$ cat src/rtl/hack_wr_trace_fifo.sv
// hack_wr_trace_fifo
// Observes the Hack CPU data-memory write port, stamps every qualifying RAM
// write with a free-running cycle counter and buffers {address, data, stamp}
// in a FIFO that drains through a valid/ready port to a trace sink.
//
// Ports:
//   Clk        core clock, all logic on its rising edge
//   Reset      synchronous active-low reset
//   CaptureEn  1 = qualifying writes are captured
//   WrEn       CPU RAM write enable
//   WrAddr     CPU RAM address
//   WrData     CPU data out
//   OutValid   head entry available
//   OutReady   sink accepts the head entry
//   OutAddr    head entry address (0 while OutValid=0)
//   OutData    head entry data    (0 while OutValid=0)
//   OutStamp   head entry stamp   (0 while OutValid=0)
//   Count      current occupancy
//   Overflow   sticky, a qualifying write was dropped
//   DropCnt    dropped writes, saturating at 255
//   ClrOvf     clears Overflow and DropCnt (a same-cycle drop wins)
module hack_wr_trace_fifo #(
  parameter int                ADDR_W  = 15,
  parameter int                DATA_W  = 16,
  parameter int                TS_W    = 16,
  parameter int                DEPTH   = 16,
  parameter logic [ADDR_W-1:0] FILT_LO = 15'h0000,
  parameter logic [ADDR_W-1:0] FILT_HI = 15'h7FFF
) (
  input  logic                     Clk,
  input  logic                     Reset,
  input  logic                     CaptureEn,
  input  logic                     WrEn,
  input  logic [ADDR_W-1:0]        WrAddr,
  input  logic [DATA_W-1:0]        WrData,
  output logic                     OutValid,
  input  logic                     OutReady,
  output logic [ADDR_W-1:0]        OutAddr,
  output logic [DATA_W-1:0]        OutData,
  output logic [TS_W-1:0]          OutStamp,
  output logic [$clog2(DEPTH):0]   Count,
  output logic                     Overflow,
  output logic [7:0]               DropCnt,
  input  logic                     ClrOvf
);

  localparam int PTR_W = $clog2(DEPTH);
  localparam int CNT_W = PTR_W + 1;

  localparam logic [PTR_W-1:0] PTR_ONE  = {{(PTR_W-1){1'b0}}, 1'b1};
  localparam logic [CNT_W-1:0] CNT_ONE  = {{(CNT_W-1){1'b0}}, 1'b1};
  localparam logic [CNT_W-1:0] CNT_ZERO = {CNT_W{1'b0}};
  localparam logic [TS_W-1:0]  TS_ONE   = {{(TS_W-1){1'b0}}, 1'b1};
  localparam logic [CNT_W-1:0] FULL_CNT = CNT_W'(DEPTH);

  // Entry storage (no reset needed: occupancy decides what is valid)
  logic [ADDR_W-1:0] mem_addr_r  [DEPTH];
  logic [DATA_W-1:0] mem_data_r  [DEPTH];
  logic [TS_W-1:0]   mem_stamp_r [DEPTH];

  logic [PTR_W-1:0]  wr_ptr_r;
  logic [PTR_W-1:0]  rd_ptr_r;
  logic [CNT_W-1:0]  count_r;
  logic [TS_W-1:0]   stamp_r;
  logic              valid_r;
  logic [ADDR_W-1:0] out_addr_r;
  logic [DATA_W-1:0] out_data_r;
  logic [TS_W-1:0]   out_stamp_r;
  logic              ovf_r;
  logic [7:0]        drop_cnt_r;

  logic              lo_ok_s;
  logic              hi_ok_s;
  logic              qualify_s;
  logic              pop_s;
  logic              full_s;
  logic              drop_s;
  logic              push_s;
  logic [CNT_W-1:0]  count_nxt_s;
  logic [PTR_W-1:0]  rd_ptr_nxt_s;
  logic [ADDR_W-1:0] head_addr_s;
  logic [DATA_W-1:0] head_data_s;
  logic [TS_W-1:0]   head_stamp_s;
  logic              ovf_nxt_s;
  logic [7:0]        drop_cnt_nxt_s;

  // Address window check; the extra MSB keeps the compare meaningful at the
  // extreme window limits (0 and all-ones).
  assign lo_ok_s = ({1'b1, WrAddr} >= {1'b1, FILT_LO});
  assign hi_ok_s = ({1'b0, WrAddr} <= {1'b0, FILT_HI});

  // Push/pop/drop qualification for this edge
  always_comb begin
    qualify_s = CaptureEn & WrEn & lo_ok_s & hi_ok_s;
    pop_s     = valid_r & OutReady;
    full_s    = (count_r == FULL_CNT);
    // A full FIFO still accepts a write when the head leaves in the same cycle
    drop_s    = qualify_s & full_s & ~pop_s;
    push_s    = qualify_s & ~drop_s;
  end

  // Next occupancy and next read pointer
  always_comb begin
    count_nxt_s = count_r;
    case ({push_s, pop_s})
      2'b10:   count_nxt_s = count_r + CNT_ONE;
      2'b01:   count_nxt_s = count_r - CNT_ONE;
      default: count_nxt_s = count_r;
    endcase
    if (pop_s) begin
      rd_ptr_nxt_s = rd_ptr_r + PTR_ONE;
    end else begin
      rd_ptr_nxt_s = rd_ptr_r;
    end
  end

  // Next head entry, so the output port can be registered. When the next
  // head is the slot being written this edge (empty FIFO, or the last entry
  // leaving while a new one arrives) it comes from the write port instead.
  always_comb begin
    head_addr_s  = {ADDR_W{1'b0}};
    head_data_s  = {DATA_W{1'b0}};
    head_stamp_s = {TS_W{1'b0}};
    if (count_nxt_s == CNT_ZERO) begin
      head_addr_s  = {ADDR_W{1'b0}};
      head_data_s  = {DATA_W{1'b0}};
      head_stamp_s = {TS_W{1'b0}};
    end else if (push_s && (wr_ptr_r == rd_ptr_nxt_s)) begin
      head_addr_s  = WrAddr;
      head_data_s  = WrData;
      head_stamp_s = stamp_r;
    end else begin
      head_addr_s  = mem_addr_r[rd_ptr_nxt_s];
      head_data_s  = mem_data_r[rd_ptr_nxt_s];
      head_stamp_s = mem_stamp_r[rd_ptr_nxt_s];
    end
  end

  // Sticky overflow and saturating drop counter; a drop beats a clear
  always_comb begin
    ovf_nxt_s      = ovf_r;
    drop_cnt_nxt_s = drop_cnt_r;
    if (drop_s) begin
      ovf_nxt_s = 1'b1;
      if (ClrOvf) begin
        drop_cnt_nxt_s = 8'd1;
      end else if (drop_cnt_r == 8'hFF) begin
        drop_cnt_nxt_s = 8'hFF;
      end else begin
        drop_cnt_nxt_s = drop_cnt_r + 8'd1;
      end
    end else if (ClrOvf) begin
      ovf_nxt_s      = 1'b0;
      drop_cnt_nxt_s = 8'd0;
    end else begin
      ovf_nxt_s      = ovf_r;
      drop_cnt_nxt_s = drop_cnt_r;
    end
  end

  // Entry storage write
  always_ff @(posedge Clk) begin
    if (Reset && push_s) begin
      mem_addr_r[wr_ptr_r]  <= WrAddr;
      mem_data_r[wr_ptr_r]  <= WrData;
      mem_stamp_r[wr_ptr_r] <= stamp_r;
    end
  end

  // Control state, stamp counter and registered output port
  always_ff @(posedge Clk) begin
    if (!Reset) begin
      wr_ptr_r    <= {PTR_W{1'b0}};
      rd_ptr_r    <= {PTR_W{1'b0}};
      count_r     <= CNT_ZERO;
      stamp_r     <= {TS_W{1'b0}};
      valid_r     <= 1'b0;
      out_addr_r  <= {ADDR_W{1'b0}};
      out_data_r  <= {DATA_W{1'b0}};
      out_stamp_r <= {TS_W{1'b0}};
      ovf_r       <= 1'b0;
      drop_cnt_r  <= 8'd0;
    end else begin
      if (push_s) begin
        wr_ptr_r <= wr_ptr_r + PTR_ONE;
      end
      rd_ptr_r    <= rd_ptr_nxt_s;
      count_r     <= count_nxt_s;
      stamp_r     <= stamp_r + TS_ONE;
      valid_r     <= (count_nxt_s != CNT_ZERO);
      out_addr_r  <= head_addr_s;
      out_data_r  <= head_data_s;
      out_stamp_r <= head_stamp_s;
      ovf_r       <= ovf_nxt_s;
      drop_cnt_r  <= drop_cnt_nxt_s;
    end
  end

  assign OutValid = valid_r;
  assign OutAddr  = out_addr_r;
  assign OutData  = out_data_r;
  assign OutStamp = out_stamp_r;
  assign Count    = count_r;
  assign Overflow = ovf_r;
  assign DropCnt  = drop_cnt_r;

endmodule

$ cat config.mk
export PLATFORM = ihp-sg13g2
export DESIGN_NAME = hack_wr_trace_fifo
export DESIGN_NICKNAME = d
export VERILOG_FILES = /design/src/rtl/hack_wr_trace_fifo.sv
export SDC_FILE = /design/constraint.sdc
export NUM_CORES = 1
export LEC_CHECK = 0
export ABC_AREA = 1
export BUFFER_PORTS_ARGS = -buffer_cell sg13g2_buf_2
export CAP_MARGIN = 0
export CORE_MARGIN = 35
export CORE_UTILIZATION = 55
export DETAILED_ROUTE_END_ITERATION = 8
export PLACE_DENSITY_LB_ADDON = 0.05
export SLEW_MARGIN = 30
export SYNTH_ARGS = -nofsm -noshare
export SYNTH_HDL_FRONTEND = slang
export SYNTH_SLANG_ARGS = --single-unit
$ cat constraint.sdc
create_clock -name Clk -period 1.3 [get_ports Clk]
set_input_delay 0.065 -clock Clk [delete_from_list [all_inputs] [get_ports Clk]]
set_output_delay 0.065 -clock Clk [all_outputs]
set_load 0.01 [all_outputs]
$ cat ihp-sg13g2_excerpts/config.mk
# Some lines of ihp-sg13g2/config.mk
# A value set with ?= is a default, which the design's own settings replace.
export DONT_USE_CELLS += \
sg13g2_lgcp_1 \
sg13g2_sighold \
sg13g2_slgcp_1 \
sg13g2_dfrbp_2
export MIN_ROUTING_LAYER    ?= Metal2
export MAX_ROUTING_LAYER    ?= Metal5
$ cat ihp-sg13g2_excerpts/tech.lef
# Some lines of ihp-sg13g2/lef/sg13g2_tech.lef
LAYER Metal2
  TYPE ROUTING ;
  DIRECTION VERTICAL ;
  PITCH 0.48 ;
  WIDTH 0.20 ;
END Metal2
LAYER Metal3
  TYPE ROUTING ;
  DIRECTION HORIZONTAL ;
  PITCH 0.42 ;
  WIDTH 0.20 ;
END Metal3
LAYER Metal4
  TYPE ROUTING ;
  DIRECTION VERTICAL ;
  PITCH 0.48 ;
  WIDTH 0.20 ;
END Metal4
LAYER Metal5
  TYPE ROUTING ;
  DIRECTION HORIZONTAL ;
  PITCH 0.42 ;
  WIDTH 0.20 ;
END Metal5
# Some lines of ihp-sg13g2/lef/sg13g2_stdcell.lef
SITE CoreSite
  CLASS CORE ;
  SIZE 0.48 BY 3.78 ;
END CoreSite
$ cat ihp-sg13g2_excerpts/setRC.tcl
# Some lines of ihp-sg13g2/setRC.tcl
# Resistance in kohm and capacitance in pF, per um of wire. Final timing uses extracted values instead.
set_layer_rc -layer Metal2 -resistance 2.53519E-03 -capacitance 1.69121E-04
set_layer_rc -layer Metal3 -resistance 1.54329E-03 -capacitance 1.82832E-04
set_layer_rc -layer Metal4 -resistance 6.31424E-04 -capacitance 1.66454E-04
set_layer_rc -layer Metal5 -resistance 6.84051E-04 -capacitance 8.57431E-05
set_wire_rc -signal -resistance 2.07259E-03 -capacitance 1.73072E-04
set_wire_rc -clock -resistance 2.48603E-03 -capacitance 1.44812E-04
$ cat ihp-sg13g2_excerpts/cells.lib
/* An excerpt, not the whole library; the values are those that the flow read. Cells: for some kinds
   of gate, the type with the most total area after synthesis of run 1. It also covers part of the
   worst setup path after synthesis of run 1. Some of that path's arcs have their delay table, with
   only the index points near the path's slews and loads. The other tables are samples, cut to their
   first index points. Other cells, attributes and tables are omitted. */
/* ihp-sg13g2/lib/sg13g2_stdcell_typ_1p20V_25C.lib */
library (sg13g2_stdcell_typ_1p20V_25C) {
  delay_model : table_lookup;
  capacitive_load_unit (1,pf);
  leakage_power_unit : "1pW";
  time_unit : "1ns";
  voltage_unit : "1V";
  nom_temperature : 25;
  nom_voltage : 1.2;
  operating_conditions (sg13g2_stdcell_typ_1p20V_25C) {
    process : 1;
    temperature : 25;
    voltage : 1.2;
  }
  lu_table_template (TIMING_DELAY_7x7ds1) {
    variable_1 : input_net_transition;
    variable_2 : total_output_net_capacitance;
  }
  power_lut_template (passive_POWER_7x1ds1) {
    variable_1 : input_transition_time;
  }
  cell (sg13g2_buf_2) {
    area : 9.072;
    pin (X) {
      direction : "output";
      function : "A";
      timing () {
        related_pin : "A";
        timing_sense : positive_unate;
        timing_type : combinational;
        cell_fall (TIMING_DELAY_7x7ds1) {
          index_1 ("0.0186, 0.0966");
          index_2 ("0.001, 0.0468");
          values ( \
            "0.0610477, 0.122568", \
            "0.0973287, 0.160149" \
          );
        }
      }
    }
    pin (A) {
      direction : "input";
      capacitance : 0.00261926;
    }
  }
  cell (sg13g2_buf_8) {
    area : 23.5872;
    pin (X) {
      direction : "output";
      function : "A";
      timing () {
        related_pin : "A";
        timing_sense : positive_unate;
        timing_type : combinational;
        cell_fall (TIMING_DELAY_7x7ds1) {
          index_1 ("0.0186, 0.0966");
          index_2 ("0.001, 0.1872");
          values ( \
            "0.0630408, 0.128584", \
            "0.100198, 0.166951" \
          );
        }
      }
    }
    pin (A) {
      direction : "input";
      capacitance : 0.00856578;
    }
  }
  cell (sg13g2_dfrbpq_1) {
    area : 48.9888;
    cell_leakage_power : 510.516;
    pin (Q) {
      direction : "output";
      function : "IQ";
      timing () {
        related_pin : "CLK";
        timing_sense : non_unate;
        timing_type : rising_edge;
        cell_rise (TIMING_DELAY_7x7ds1) {
          index_1 ("0.0186, 0.0966, 0.174");
          index_2 ("0.001, 0.0234");
          values ( \
            "0.156312, 0.221556", \
            "0.193883, 0.259702", \
            "0.219552, 0.28525" \
          );
        }
      }
    }
    pin (CLK) {
      direction : "input";
      capacitance : 0.00276968;
      internal_power () {
        rise_power (passive_POWER_7x1ds1) {
          index_1 ("0.0186, 0.0966, 0.174");
          values ( \
            "0.0110468, 0.0106605, 0.0106869" \
          );
        }
      }
    }
    pin (D) {
      direction : "input";
      capacitance : 0.00141962;
    }
    pin (RESET_B) {
      direction : "input";
      capacitance : 0.00508666;
    }
    ff (IQ,IQN) {
      clear : "RESET_B'";
      clocked_on : "CLK";
      next_state : "D";
    }
  }
  cell (sg13g2_nand2_1) {
    area : 7.2576;
    cell_leakage_power : 81.2456;
    pin (Y) {
      direction : "output";
      function : "!(A*B)";
      timing () {
        related_pin : "A";
        timing_sense : negative_unate;
        timing_type : combinational;
        cell_rise (TIMING_DELAY_7x7ds1) {
          index_1 ("0.0186, 0.0966");
          index_2 ("0.001, 0.0234");
          values ( \
            "0.022718, 0.0868603", \
            "0.0437056, 0.129513" \
          );
        }
      }
    }
    pin (A) {
      direction : "input";
      capacitance : 0.00288593;
    }
    pin (B) {
      direction : "input";
      capacitance : 0.00297812;
    }
  }
  cell (sg13g2_nand2_2) {
    area : 10.8864;
    pin (Y) {
      direction : "output";
      function : "!(A*B)";
      timing () {
        related_pin : "A";
        timing_sense : negative_unate;
        timing_type : combinational;
        cell_fall (TIMING_DELAY_7x7ds1) {
          index_1 ("0.0186, 0.0966, 0.174, 0.3294");
          index_2 ("0.001, 0.0468");
          values ( \
            "0.027759, 0.128487", \
            "0.0486642, 0.169885", \
            "0.0604594, 0.205843", \
            "0.0763355, 0.262417" \
          );
        }
      }
    }
    pin (A) {
      direction : "input";
      capacitance : 0.00559162;
    }
    pin (B) {
      direction : "input";
      capacitance : 0.00571313;
    }
  }
  cell (sg13g2_nor2_1) {
    area : 7.2576;
    cell_leakage_power : 82.9235;
    pin (Y) {
      direction : "output";
      function : "!(A+B)";
    }
    pin (A) {
      direction : "input";
      capacitance : 0.00304068;
    }
    pin (B) {
      direction : "input";
      capacitance : 0.00291906;
    }
  }
  cell (sg13g2_nor3_2) {
    area : 16.3296;
    pin (Y) {
      direction : "output";
      function : "!(A+B+C)";
      timing () {
        related_pin : "A";
        timing_sense : negative_unate;
        timing_type : combinational;
        cell_fall (TIMING_DELAY_7x7ds1) {
          index_1 ("0.0186, 0.0966, 0.174");
          index_2 ("0.001, 0.0468");
          values ( \
            "0.0262725, 0.0810748", \
            "0.0566135, 0.128272", \
            "0.0743555, 0.164919" \
          );
        }
      }
    }
    pin (A) {
      direction : "input";
      capacitance : 0.00575969;
    }
    pin (B) {
      direction : "input";
      capacitance : 0.0057518;
    }
    pin (C) {
      direction : "input";
      capacitance : 0.00557185;
    }
  }
  cell (sg13g2_o21ai_1) {
    area : 9.072;
    cell_leakage_power : 126.64;
    pin (Y) {
      direction : "output";
      function : "!((A1+A2)*B1)";
    }
    pin (A1) {
      direction : "input";
      capacitance : 0.00337155;
    }
    pin (A2) {
      direction : "input";
      capacitance : 0.0033406;
    }
    pin (B1) {
      direction : "input";
      capacitance : 0.00320963;
    }
  }
}
---- Use of the excerpt's cells after synthesis of run 1 ----
instances and area
  library cell      number  total area (um^2)
  dfrbpq_1          838     41052.6
  o21ai_1           846     7674.9
  nand2_1           886     6430.2
  nor2_1            352     2554.7
  buf_2             130     1179.4
  buf_8             31      731.2
  nor3_2            28      457.2
  nand2_2           10      108.9
  other types (21)  1554    14640.4
  total             4675    74829.4

---- Cell delays on the worst setup path before layout of run 1 ----
OpenSTA, ideal clock, no wires.
start of the path
  path kind ............................... reg2reg
  launch clock arrival .................... 0.0000 ns
arcs
  library cell  pins    transitions  input slew (ns)  fanout  load (pF)  cell delay (ns)
  dfrbpq_1      CLK->Q  rise->rise   0.0000           2       0.0157     0.1900
  nand2_2       A->Y    rise->fall   0.0735           3       0.0162     0.0806
  nor2b_2       A->Y    fall->rise   0.0676           2       0.0086     0.0678
  nand2_2       A->Y    rise->fall   0.0616           2       0.0057     0.0508
  nand2_1       A->Y    fall->rise   0.0374           1       0.0087     0.0517
  buf_8         A->X    rise->rise   0.0484           9       0.0300     0.0817
  nand2_2       A->Y    rise->fall   0.0297           2       0.0140     0.0601
  buf_8         A->X    fall->fall   0.0588           10      0.0321     0.0933
  nand2_1       A->Y    fall->rise   0.0288           1       0.0031     0.0317
  nand3_1       C->Y    rise->fall   0.0364           1       0.0054     0.0899
  nor3_2        C->Y    fall->rise   0.0752           4       0.0144     0.1252
  nand2_2       A->Y    rise->fall   0.1318           1       0.0084     0.0754
  buf_8         A->X    fall->fall   0.0563           10      0.0455     0.0968
  buf_2         A->X    fall->fall   0.0336           10      0.0285     0.1050
  nor2_1        B->Y    fall->rise   0.0558           1       0.0057     0.0753
  nor3_2        A->Y    rise->fall   0.0716           1       0.0014     0.0475
at the end point
  arrival time ............................ 1.3230 ns
  data required time ...................... 1.1792 ns
  slack ................................... -0.1438 ns

==> reports/qor.yml, run 1 <==
worstPathArrival_ns: 2.10
finalSetupViolCount: 814
p_per_area_mw_per_mm2: 667
outcome: "finished with violations"
rsz0062_at_grt: "true"
cp_top_family: "simple AND/OR/NAND/NOR gates"
nWellTaps: 0
yosysUniqueCellTypes: 29
drt_iter0_drc: 2101
endpoint_kind: "flop"
leakagePower_nw: 2790
grt_usage_pct: 11.0
clk_pin_slew_ns: 0.03
cts_max_path_buffers: 3
ios: 99
drive_gt1_share_pct: 18.3
portBuffers: 98
ant_nets: 0
gr-total-overflow: 0
critPathMaxStageDelay_ns: 0.19
antenna_cells: 0
violations: "max-fanout violations, negative setup slack"
synthCells: 4675
cts_tree: "done"
cts_max_level: 4
die_w_microns: 439
wire_per_inst_microns: 27.9
slew_headroom_pct: 87.9
cp_slowest_cell: "dfrbpq_2"
maxSlewViolCount: 0
peakVddDrop_uv: 13000
hold_path_class: "in2reg"
crit_path_start_kind: "flop"
hold_ws_ns: 0.222
yosys_warnings: 1
dp.final_hpwl_microns: 123000
routed_wl_microns: 177000
dieHeight_microns: 439
clockRootBuffer: "buf_16"
avgSynthCellArea_sq_um: 16.0
drv_fanout: 1
place_congestion: 0.480
cts_buffers: 122
cap_violations: 0
nets: 6383
route.detailed.drc: 0
start_util_pct: 55.9
die-area_sq_mm: 0.193
grt_pass1_wl_microns: 252000
core-area_sq_mm: 0.134
crit_top_cell: "buf_8"
viasPerCell: 5.78
grt_max_degree: 17
period_share_pct: 144
rrSetupSlack_ns: -0.57
worst-setup-path-type: "reg2reg"
cp_max_fo: 8
fin_skew_ns: 0.0117
area_growth_pct: 39.3
vias: 36700
worstPathCellList: "nand2_2 -> nor2b_2 -> nand3_1 -> nand2_2 -> buf_8 -> inv_8 -> nand2_1 -> nand3_1 -> nor3_2 -> nand2_2 -> buf_8 -> buf_8 -> buf_8 -> nand2_1 -> nor2_1 -> nor3_1"
grt_pass1_vias: 35500
dpl_worst_slack_ns: -0.594
finalPower_mw: 69.6
syn_area_sq_mm: 0.0748
core.rowCount: 96
antenna_found_initial: 0
cts.sinks: 838
worst_slack_ns: -0.566
ys_ff_latch: 838
final-hold-violation-count: 0
insertion_delay_ns: 0.36
first_pass_iters: 5
yosysSeqAreaShare_pct: 54.9
max_freq_ghz: 0.536
worst_pin_slew_ns: 0.302
worst-endpoint-required_ns: 1.53
period_needed_ns: 1.87
cp_num_buf_inv: 5
where the power goes:
group	switching (mW)	internal (mW)
Clock	7.76	14.4
Combinational	5.59	4.92
Sequential	0.455	36.4
cell usage after synthesis:
| library cell | count | area [sq um] |
|---|---|---|
| nand2b_1 | 570 | 5170 |
| nor2b_2 | 1 | 12.7 |
| inv_1 | 76 | 414 |
| buf_1 | 146 | 1060 |
| inv_2 | 7 | 50.8 |
| xor2_1 | 1 | 14.5 |
| nand3b_1 | 92 | 1170 |
| nand4_1 | 3 | 32.7 |
| nor3_2 | 28 | 457 |
| nor2_2 | 2 | 21.8 |
| and2_1 | 4 | 36.3 |
| buf_8 | 31 | 731 |
| o21ai_1 | 846 | 7670 |
| nor4_2 | 1 | 21.8 |
| a21o_1 | 5 | 63.5 |
| nor2_1 | 352 | 2550 |
| a22oi_1 | 1 | 10.8 |
| buf_4 | 115 | 1670 |
| nor2b_1 | 4 | 36.3 |
| a21oi_1 | 13 | 118 |
| nor3_1 | 44 | 399 |
| nand2_1 | 886 | 6430 |
| nand3_1 | 452 | 4100 |
| dfrbpq_1 | 838 | 41100 |
| xnor2_1 | 15 | 218 |
| tiehi | 1 | 7.26 |
| nand2_2 | 10 | 109 |
| a221oi_1 | 1 | 14.5 |
| buf_2 | 130 | 1180 |
stage by stage:
stage                     area [sq um]  util, %  std cells  TNS, ns
final                           104000     77.9       6352  -306.86
after global routing            104000     77.9       6352  -379.64
after CTS                        98400     73.5       6264  -205.99
after detailed placement         89400     66.9       6055  -204.00
after global placement           89400     66.9       6054  -179.04
after floorplan                  84500        -       5512   -44.77
cells in the final DEF, fill, tap and decap left out:
| cell | n |
|---|---|
| o21ai_1 | 846 |
| tiehi | 838 |
| dfrbpq_1 | 835 |
| nand2_1 | 718 |
| nand2b_1 | 570 |
| nand3_1 | 452 |
| buf_1 | 376 |
| buf_16 | 336 |
| nor2_1 | 291 |
| buf_8 | 229 |
| buf_2 | 216 |
| nand2_2 | 178 |
| nand3b_1 | 92 |
| inv_1 | 74 |
| buf_4 | 71 |
| nor2_2 | 63 |
| nor3_2 | 49 |
| dlygate4sd3_1 | 33 |
| nor3_1 | 23 |
| xnor2_1 | 15 |
| a21oi_1 | 10 |
| inv_2 | 7 |
| a21o_1 | 5 |
| and2_1 | 4 |
| nor2b_2 | 4 |
| dfrbpq_2 | 3 |
| inv_8 | 3 |
| a21oi_2 | 3 |
| nand4_1 | 3 |
| xor2_1 | 1 |
| nor2b_1 | 1 |
| nor4_2 | 1 |
| a221oi_1 | 1 |
| a22oi_1 | 1 |
registers in the layout, indices dropped and copies added (netlist names):
register     cells
mem_addr_r     240
rd_ptr_r         4
mem_data_r     256
OutData         16
OutAddr         15
OutStamp        16
DropCnt          8
OutValid         1
Count            5
stamp_r         16
mem_stamp_r    256
Overflow         1
wr_ptr_r         4
logic make-up after synthesis:
logic type             after synthesis  synth area share (%)
AO/OA/AOI/OAI                      866                  10.5
flip-flops                         838                  54.9
AND/OR/NAND/NOR                   2449                  27.5
buffers and inverters              505                  6.82
XOR/XNOR                            16                 0.310
other                                1               0.00970
path summary, 6_finish.rpt:
check,from,endpoint,depth (start not counted)
worst min-delay path,ClrOvf,DropCnt[7]$_SDFFE_PN0P_,3
worst max-delay path,OutValid$_SDFF_PN0_,OutStamp[2]$_SDFF_PP0_,16
worst max register to register,OutValid$_SDFF_PN0_,OutStamp[2]$_SDFF_PP0_,16
worst min register to register,mem_data_r[9][2]$_DFFE_PP_,mem_data_r[9][2]$_DFFE_PP_,2
worst register-to-register path: stages, from the launching register on:
cell and delay [ns]:
dfrbpq_2 0.19, nand2_2 0.09, nor2b_2 0.09, nand3_1 0.17, nand2_2 0.11, buf_8 0.10, inv_8 0.03, nand2_1 0.04
nand3_1 0.13, nor3_2 0.17, nand2_2 0.14, buf_8 0.13, buf_8 0.10, buf_8 0.08, nand2_1 0.04, nor2_1 0.03
nor3_1 0.07
routing by layer:
metal	vias to the layer above	global-route usage [%]	wire, microns	part of all wire (%)
Metal2	16900	27.2	93900	53
Metal5	-	0	148	0.084
Metal4	16	0.236	9460	5.3
Metal3	1202	17.5	73500	42
Metal1	18600	-	-	-
area by class of cell:
cell class                 count  area [sq um]
sequential                   838         41100
multi-input combinational   3331         29700
fill                        5218         29500
timing repair buffer        1132         21000
tie                          838          6080
clock buffer                 129          5850
inverter                      83           501
clock inverter                 1          7.26
repair_timing:
item / 4_1_cts / 5_1_grt
hold buffers: 33 / 0
endpoints found under the hold margin: 103 / 0
gates resized for setup: 237 / 532
pin swaps: 39 / 76
setup buffers: 48 / 107
setup endpoints to repair: 811 / 819
Note: power is estimated with default switching activity, not from simulation.
==> run 2, diff against run 1 <==
--- a/config.mk
+++ b/config.mk
@@ -5,11 +5,11 @@
 export SDC_FILE = /design/constraint.sdc
 export NUM_CORES = 1
 export LEC_CHECK = 0
-export ABC_AREA = 1
 export BUFFER_PORTS_ARGS = -buffer_cell sg13g2_buf_2
 export CAP_MARGIN = 0
 export CORE_MARGIN = 35
 export CORE_UTILIZATION = 55
+export CTS_BUF_LIST = sg13g2_buf_8 sg13g2_buf_16
 export DETAILED_ROUTE_END_ITERATION = 8
 export PLACE_DENSITY_LB_ADDON = 0.05
 export SLEW_MARGIN = 30
==> run 2 against run 1 <==
  * The run ends with negative hold slack, max-fanout violations, negative setup slack unresolved
  * Critical path depth is 1 lower
  * Combinational power hardly changed
  * Register-to-register slack better by 0.21 ns
  * Die area is 2.8% higher
  * Global-route usage is 0.40 points lower
  * Final cell count is 22% lower
  * Fmax is 13% higher
  * Critical endpoint is now Count[4]$_SDFF_PN0_
==> reports/qor.yml, run 2 <==
yosysSeqAreaShare_pct: 53.1  # -1.8 points
violations: "negative hold slack, max-fanout violations, negative setup slack"
final-hold-violation-count: 3  # +3
setup-tns-final_ns: -185.90  # +120.96 ns
synth_comb_area_leader: "multiplexers"
post-place-cells: 4753  # -22%
grt_usage_pct: 10.6  # -0.40 points
vias: 29100  # -21%
p_int_mw: 56.3  # +0.96%
leakagePower_nw: 3340  # +19%
nWellTaps: 0  # unchanged
grt_max_degree: 17  # unchanged
die_w_microns: 445  # +1.4%
cp_num_buf_inv: 10  # +5
drive_gt1_share_pct: 17.7  # -0.57 points
endpoint_kind: "flop"
hold_ws_ns: -0.0373  # -0.259 ns
worstPathArrival_ns: 1.89  # -0.21 ns
wire_per_inst_microns: 33.1  # +19%
rsz0062_at_grt: "true"
ff2ff_path_depth: 15  # -1
die-area_sq_mm: 0.198  # +2.8%
cp_max_fo: 5  # -3
avgSynthCellArea_sq_um: 22.2  # +39%
whs_endpoint: "mem_data_r[8][9]$_DFFE_PP_"
switching_power_mw: 13.7  # -0.79%
grt_pass1_vias: 31300  # -12%
yosys.area_share.simple_pct: 11.0  # -16 points
area_growth_pct: 28.0
cts_max_path_buffers: 3  # unchanged
worst-setup-path-type: "reg2reg"
worst_slack_ns: -0.356  # +0.210 ns
first_pass_iters: 5  # unchanged
max_freq_ghz: 0.604  # +13%
layout_common_cells: "mux2_1 (979), tiehi (838), dfrbpq_1 (834)"
hold_buffers: 31  # -6.1%
portBuffers: 98  # unchanged
rrSetupSlack_ns: -0.36  # +0.21 ns
switching_share_pct: 19.6  # -0.28 points
yosys.area.top_type_share_pct: 53.1  # -1.8 points
period_share_pct: 127  # -16 points
p_per_area_mw_per_mm2: 707  # +6.0%
clockRootBuffer: "buf_16"
dp.final_hpwl_microns: 126000  # +1.8%
finalSetupViolCount: 810  # -0.49%
synth-main-ff-cell: "dfrbpq_1"
peakVddDrop_uv: 15700  # +21%
hold_path_class: "in2reg"
clkPwrFrac_pct: 31.6  # -0.2 points
core-area_sq_mm: 0.139  # +3.8%
synth_common_cells: "mux2_1 (980), dfrbpq_1 (838), nor2_1 (292), nor3_1 (195), o21ai_1 (194)"
final_common_cell: "mux2_1"
synthCells: 3485  # -25%
core.rowCount: 98  # +2.1%
viasPerCell: 5.85  # +1.1%
synth_most_common_cell: "mux2_1"
timing.rr.start: "OutValid$_SDFF_PN0_"
place_congestion: 0.483  # +0.67%
top_regs: "mem_data_r: 256 flops, mem_stamp_r: 256 flops, mem_addr_r: 240 flops"
slew_headroom_pct: 89.2  # +1.2 points
fin_cells: 4977  # -22%
yosys_warnings: 1  # unchanged
worstPathCellList: "buf_4 -> nand2_2 -> nor2_1 -> a22oi_1 -> xnor2_1 -> buf_1 -> buf_1 -> buf_1 -> buf_1 -> buf_1 -> buf_1 -> buf_1 -> buf_1 -> buf_1 -> and2_1"
cts_max_level: 4  # unchanged
clk_pin_slew_ns: 0.03  # about the same
seqPwrFrac_pct: 53.4  # +0.4 points
maxSlewViolCount: 0  # unchanged
worst_pin_slew_ns: 0.271  # -0.0311 ns
critPathMaxStageDelay_ns: 0.20  # about the same
cts_buffers: 122  # unchanged
ant_nets: 0  # unchanged
hold_start: "WrData[9]"
yosys.area.top_type: "dfrbpq_1"
rr_endpoint: "Count[4]$_SDFF_PN0_"
grt_pass1_wl_microns: 243000  # -3.7%
start_util_pct: 55.7  # -0.26 points
nets: 5008  # -22%
gr-total-overflow: 0  # unchanged
combPwrFrac_pct: 15.0  # about the same
crit_path_start_kind: "flop"
ios: 99  # unchanged
antenna_cells: 0  # unchanged
ys_ff_latch: 838  # unchanged
dieHeight_microns: 445  # +1.4%
yosysUniqueCellTypes: 39  # +34%
routed_wl_microns: 165000  # -6.9%
crit_top_cell: "buf_1"
fin_skew_ns: 0.0113  # -0.000400 ns
fin_area_sq_mm: 0.0989  # -5.1%
drv_fanout: 1  # unchanged
outcome: "finished with violations"
cp_top_family: "buffers and inverters"
worst-endpoint-required_ns: 1.54  # about the same
cts_tree: "done"
synthMuxAreaShare_pct: 25.4  # +25 points
synth_compound_area_share_pct: 3.02  # -7.5 points
route.detailed.drc: 0  # unchanged
period_needed_ns: 1.66  # -0.210 ns
synth_area_leaders: "dfrbpq_1 (53%), mux2_1 (23%), nor2_1 (2.7%), mux4_1 (2.4%), nor3_1 (2.3%)"
cp_slowest_cell: "dfrbpq_2"
syn_area_sq_mm: 0.0773  # +3.3%
insertion_delay_ns: 0.36  # about the same
placed_area_sq_mm: 0.0895  # about the same
cap_violations: 0  # unchanged
synth_xor_area_share_pct: 0.638  # +0.33 points
antenna_found_initial: 0  # unchanged
cts.sinks: 838  # unchanged
hold-path-cell-count: 2  # -1
drt_iter0_drc: 1329  # -37%
run 2: cell count changes in the layout (fill, tap and decap cells not counted), moves of 49 or more:
cell / before / now
mux2_1: 0 / 979
o21ai_1: 846 / 194
nand2_1: 718 / 114
nand2b_1: 570 / 7
nand3_1: 452 / 64
nand2_2: 178 / 6
nor3_1: 23 / 179
buf_16: 336 / 208
nand3b_1: 92 / 2
inv_1: 74 / 12
buf_1: 376 / 323
nor4_2: 1 / 53
mux4_1: 0 / 49
run 2: per-layer routing:
layer	track usage, %	routed length (microns)	vias up
Metal4	0.199	3330	0
Metal5	0	0	-
Metal1	-	-	15200
Metal3	18.5	77900	459
Metal2	24.2	83500	13400
run 2: worst max-delay path by stage:
stage	start	endpoint	cells past startpoint
3_5_place_dp	rd_ptr_r[0]$_SDFF_PN0_	OutStamp[6]$_SDFF_PP0_	10
3_3_place_gp	rd_ptr_r[0]$_SDFF_PN0_	OutStamp[6]$_SDFF_PP0_	10
2_1_floorplan	OutValid$_SDFF_PN0_	OutStamp[14]$_SDFF_PP0_	11
5_1_grt	OutValid$_SDFF_PN0_	Count[4]$_SDFF_PN0_	15
4_1_cts	OutValid$_SDFF_PN0_	OutData[9]$_SDFF_PP0_	10
6_report	OutValid$_SDFF_PN0_	Count[4]$_SDFF_PN0_	15
run 2: logic make-up after synthesis:
logic type / count (synthesis)
mux: 1029
simple gates: 933
flops: 838
buf+inv: 406
compound gates: 244
xor+xnor: 34
other cells: 1
run 2: power groups by stage:
stage	clock, mW	combinational, mW	sequential, mW
after detailed placement	0	9.75	37.7
after global placement	0	9.69	37.7
final	22.1	10.5	37.4
after CTS	22.2	10.2	37.4
after global routing	23.1	11.4	37.5
after floorplan	0	5.70	37.6
run 2: repair_timing:
item | 4_1_cts | 5_1_grt
pin swaps | 64 | 37
hold endpoints to repair | 195 | 4
setup buffers | 27 | 38
setup endpoints to repair | 809 | 816
resized for setup | 190 | 99
run 2: area by class of cell:
type	instances	area, sq um
Inverter	16	98.0
Clock inverter	1	7.26
Fill cell	5788	39900
Tie cell	838	6080
Clock buffer	129	5850
Sequential cell	838	41100
Timing Repair Buffer	915	14100
Multi-Input combinational cell	2240	31700
run 2: through the flow:
step	setup slack, ns	power (mW)	util, %
finish	-0.356	70.0	71.2
global route	-0.469	72.0	71.2
CTS	-0.327	69.8	70.3
detailed placement	-0.568	47.4	64.4
global placement	-0.574	47.4	64.4
floorplan	-0.238	43.3	-
==> run 3, diff against run 2 <==
--- a/config.mk
+++ b/config.mk
@@ -5,12 +5,13 @@
 export SDC_FILE = /design/constraint.sdc
 export NUM_CORES = 1
 export LEC_CHECK = 0
-export BUFFER_PORTS_ARGS = -buffer_cell sg13g2_buf_2
 export CAP_MARGIN = 0
 export CORE_MARGIN = 35
 export CORE_UTILIZATION = 55
 export CTS_BUF_LIST = sg13g2_buf_8 sg13g2_buf_16
 export DETAILED_ROUTE_END_ITERATION = 8
+export DONT_BUFFER_PORTS = 1
+export GPL_ROUTABILITY_DRIVEN = 1
 export PLACE_DENSITY_LB_ADDON = 0.05
 export SLEW_MARGIN = 30
 export SYNTH_ARGS = -nofsm -noshare
==> run 3 against run 2 <==
  * The run ends with max-fanout violations, negative setup slack unresolved
  * Hold slack better by 0.18 ns
  * Critical path depth decreased by 6
  * Wire length is 1.2% higher
  * Die area did not move
  * Global-route usage down 0.15 points
  * Count of clock-buffer cells in the layout did not move
  * Final cell count is 1.7% lower
==> reports/qor.yml, run 3 (synthesis results as in run 2) <==
max_freq_ghz: 0.602  # -0.34%
dieHeight_microns: 445  # unchanged
clk_pin_slew_ns: 0.03  # about the same
top_regs: "mem_data_r: 256 flops, mem_stamp_r: 256 flops, mem_addr_r: 240 flops"
route.detailed.drc: 0  # unchanged
die_w_microns: 445  # unchanged
drive_gt1_share_pct: 17.5  # -0.24 points
die-area_sq_mm: 0.198  # unchanged
place_congestion: 0.483  # about the same
gr-total-overflow: 0  # unchanged
dpl_worst_slack_ns: -0.580  # -0.0123 ns
cts_tree: "done"
first_pass_iters: 5  # unchanged
wire_per_inst_microns: 34.1  # +3.0%
final-hold-violation-count: 0  # -3
antenna_found_initial: 0  # unchanged
final_common_cell: "mux2_1"
outcome: "finished with violations"
cts_buffers: 122  # unchanged
period_share_pct: 128  # +0.43 points
cap_violations: 0  # unchanged
cts_max_level: 4  # unchanged
insertion_delay_ns: 0.35  # about the same
start_util_pct: 55.7  # unchanged
grt_pass1_vias: 30700  # -2.0%
fin_skew_ns: 0.00709  # -0.00426 ns
ant_nets: 0  # unchanged
p_per_area_mw_per_mm2: 705  # -0.31%
leakagePower_nw: 3320  # -0.40%
hold_path_class: "in2reg"
cts.sinks: 838  # unchanged
cp-startpoint: "rd_ptr_r[1]$_SDFF_PN0_"
setup-tns-final_ns: -193.76  # -7.85 ns
endpoint_kind: "flop"
ios: 99  # unchanged
worst_slack_ns: -0.361  # -0.00558 ns
maxSlewViolCount: 0  # unchanged
layout_common_cells: "mux2_1 (979), tiehi (838), dfrbpq_1 (832)"
timing.rr.start: "rd_ptr_r[1]$_SDFF_PN0_"
finalSetupViolCount: 813  # +0.37%
hold_start: "CaptureEn"
drt-metal2-wl_microns: 85100  # +1.9%
core-area_sq_mm: 0.139  # unchanged
slew_headroom_pct: 85.4  # -3.8 points
period_needed_ns: 1.66  # +0.00558 ns
worst-setup-path-type: "reg2reg"
antenna_cells: 0  # unchanged
hold_ws_ns: 0.145  # +0.182 ns
cts_max_path_buffers: 3  # unchanged
fin_cells: 4892  # -1.7%
vias: 29100  # +0.15%
drt_iter0_drc: 1388  # +4.4%
drv_fanout: 2  # +1
clockRootBuffer: "buf_16"
post-place-cells: 4588  # -3.5%
area_growth_pct: 27.9  # about the same
worst_pin_slew_ns: 0.367  # +0.0960 ns
dp.final_hpwl_microns: 122000  # -2.7%
rsz0062_at_grt: "true"
ff2ff_path_depth: 9  # -6
grt_pass1_wl_microns: 239000  # -1.4%
nets: 4923  # -1.7%
worst-endpoint-required_ns: 1.54  # about the same
grt_usage_pct: 10.5  # -0.15 points
dr_wl_metal4_microns: 4230  # +27%
portBuffers: 0  # -100%
crit_path_start_kind: "flop"
routed_wl_microns: 167000  # +1.2%
violations: "max-fanout violations, negative setup slack"
finalPower_mw: 69.8  # -0.35%
core.rowCount: 98  # unchanged
nWellTaps: 0  # unchanged
hold-path-cell-count: 6  # +4
wl_metal3_microns: 77400  # -0.58%
viasPerCell: 5.96  # +1.9%
worstPathArrival_ns: 1.90  # about the same
grt_max_degree: 33  # +16
cp_max_fo: 5  # unchanged
peakVddDrop_uv: 22400  # +43%
run 3: changes by cell type in the layout (fill, tap and decap cells not counted), moves of 8 or more:
cell and delta:
buf_2 -96, nor2_1 -16, nor3_2 +14, buf_4 +8, nor3_1 -14, nor4_1 -21
buf_16 +9, nor4_2 +21, nor2_2 +16
run 3: report_power, final:
group | switching (mW) | total (mW) | internal (mW)
registers | 0.781 | 37.7 | 36.9
logic | 5.24 | 10.0 | 4.79
clock network | 7.67 | 22.1 | 14.4
run 3: path summary, 6_finish.rpt:
path | slack [ns] | to
setup reg to reg | -0.36 | OutStamp[14]$_SDFF_PP0_
hold / removal | 0.14 | wr_ptr_r[2]$_SDFFE_PN0P_
hold reg to reg | 0.31 | mem_addr_r[15][1]$_DFFE_PP_
setup / recovery | -0.36 | OutStamp[14]$_SDFF_PP0_
run 3: repair_timing:
item | in CTS | in global routing
setup endpoints to repair | 816 | 821
hold endpoints to repair | 565 | 17
hold buffers | 33 | 1
pin swaps | 42 | 96
setup buffers | 30 | 56
resized for setup | 131 | 252
run 3: cell type report:
cell class / count / area (sq um)
repair buffers: 830 / 13700
flip-flops and latches: 838 / 41100
tie cells: 838 / 6080
multi-input cells: 2240 / 32100
clock buffers: 129 / 5850
inverters: 16 / 98.0
fillers: 5865 / 40000
clock inverters: 1 / 7.26
run 3: worst max-delay path, stage by stage, from the launching register on:
cell and delay (ns):
dfrbpq_1 0.21, and4_2 0.23, xnor2_1 0.16, buf_8 0.13
buf_16 0.08, mux4_1 0.21, or2_1 0.10, a221oi_1 0.24
buf_2 0.15, nor3_2 0.03
run 3: routing by layer:
metal	up-vias	global-route usage, %	part of all wire [%]
Metal1	15100	-	-
Metal2	13500	24.3	51
Metal3	579	18.0	46
Metal4	4	0.168	2.5
Metal5	-	0	0.020
run 3: per-stage QoR:
step	instance area [sq um]	utilization (%)
after floorplan	84100	-
after global placement	88100	63.4
after detailed placement	88100	63.4
after CTS	95700	68.9
after global routing	98900	71.2
final	98900	71.2
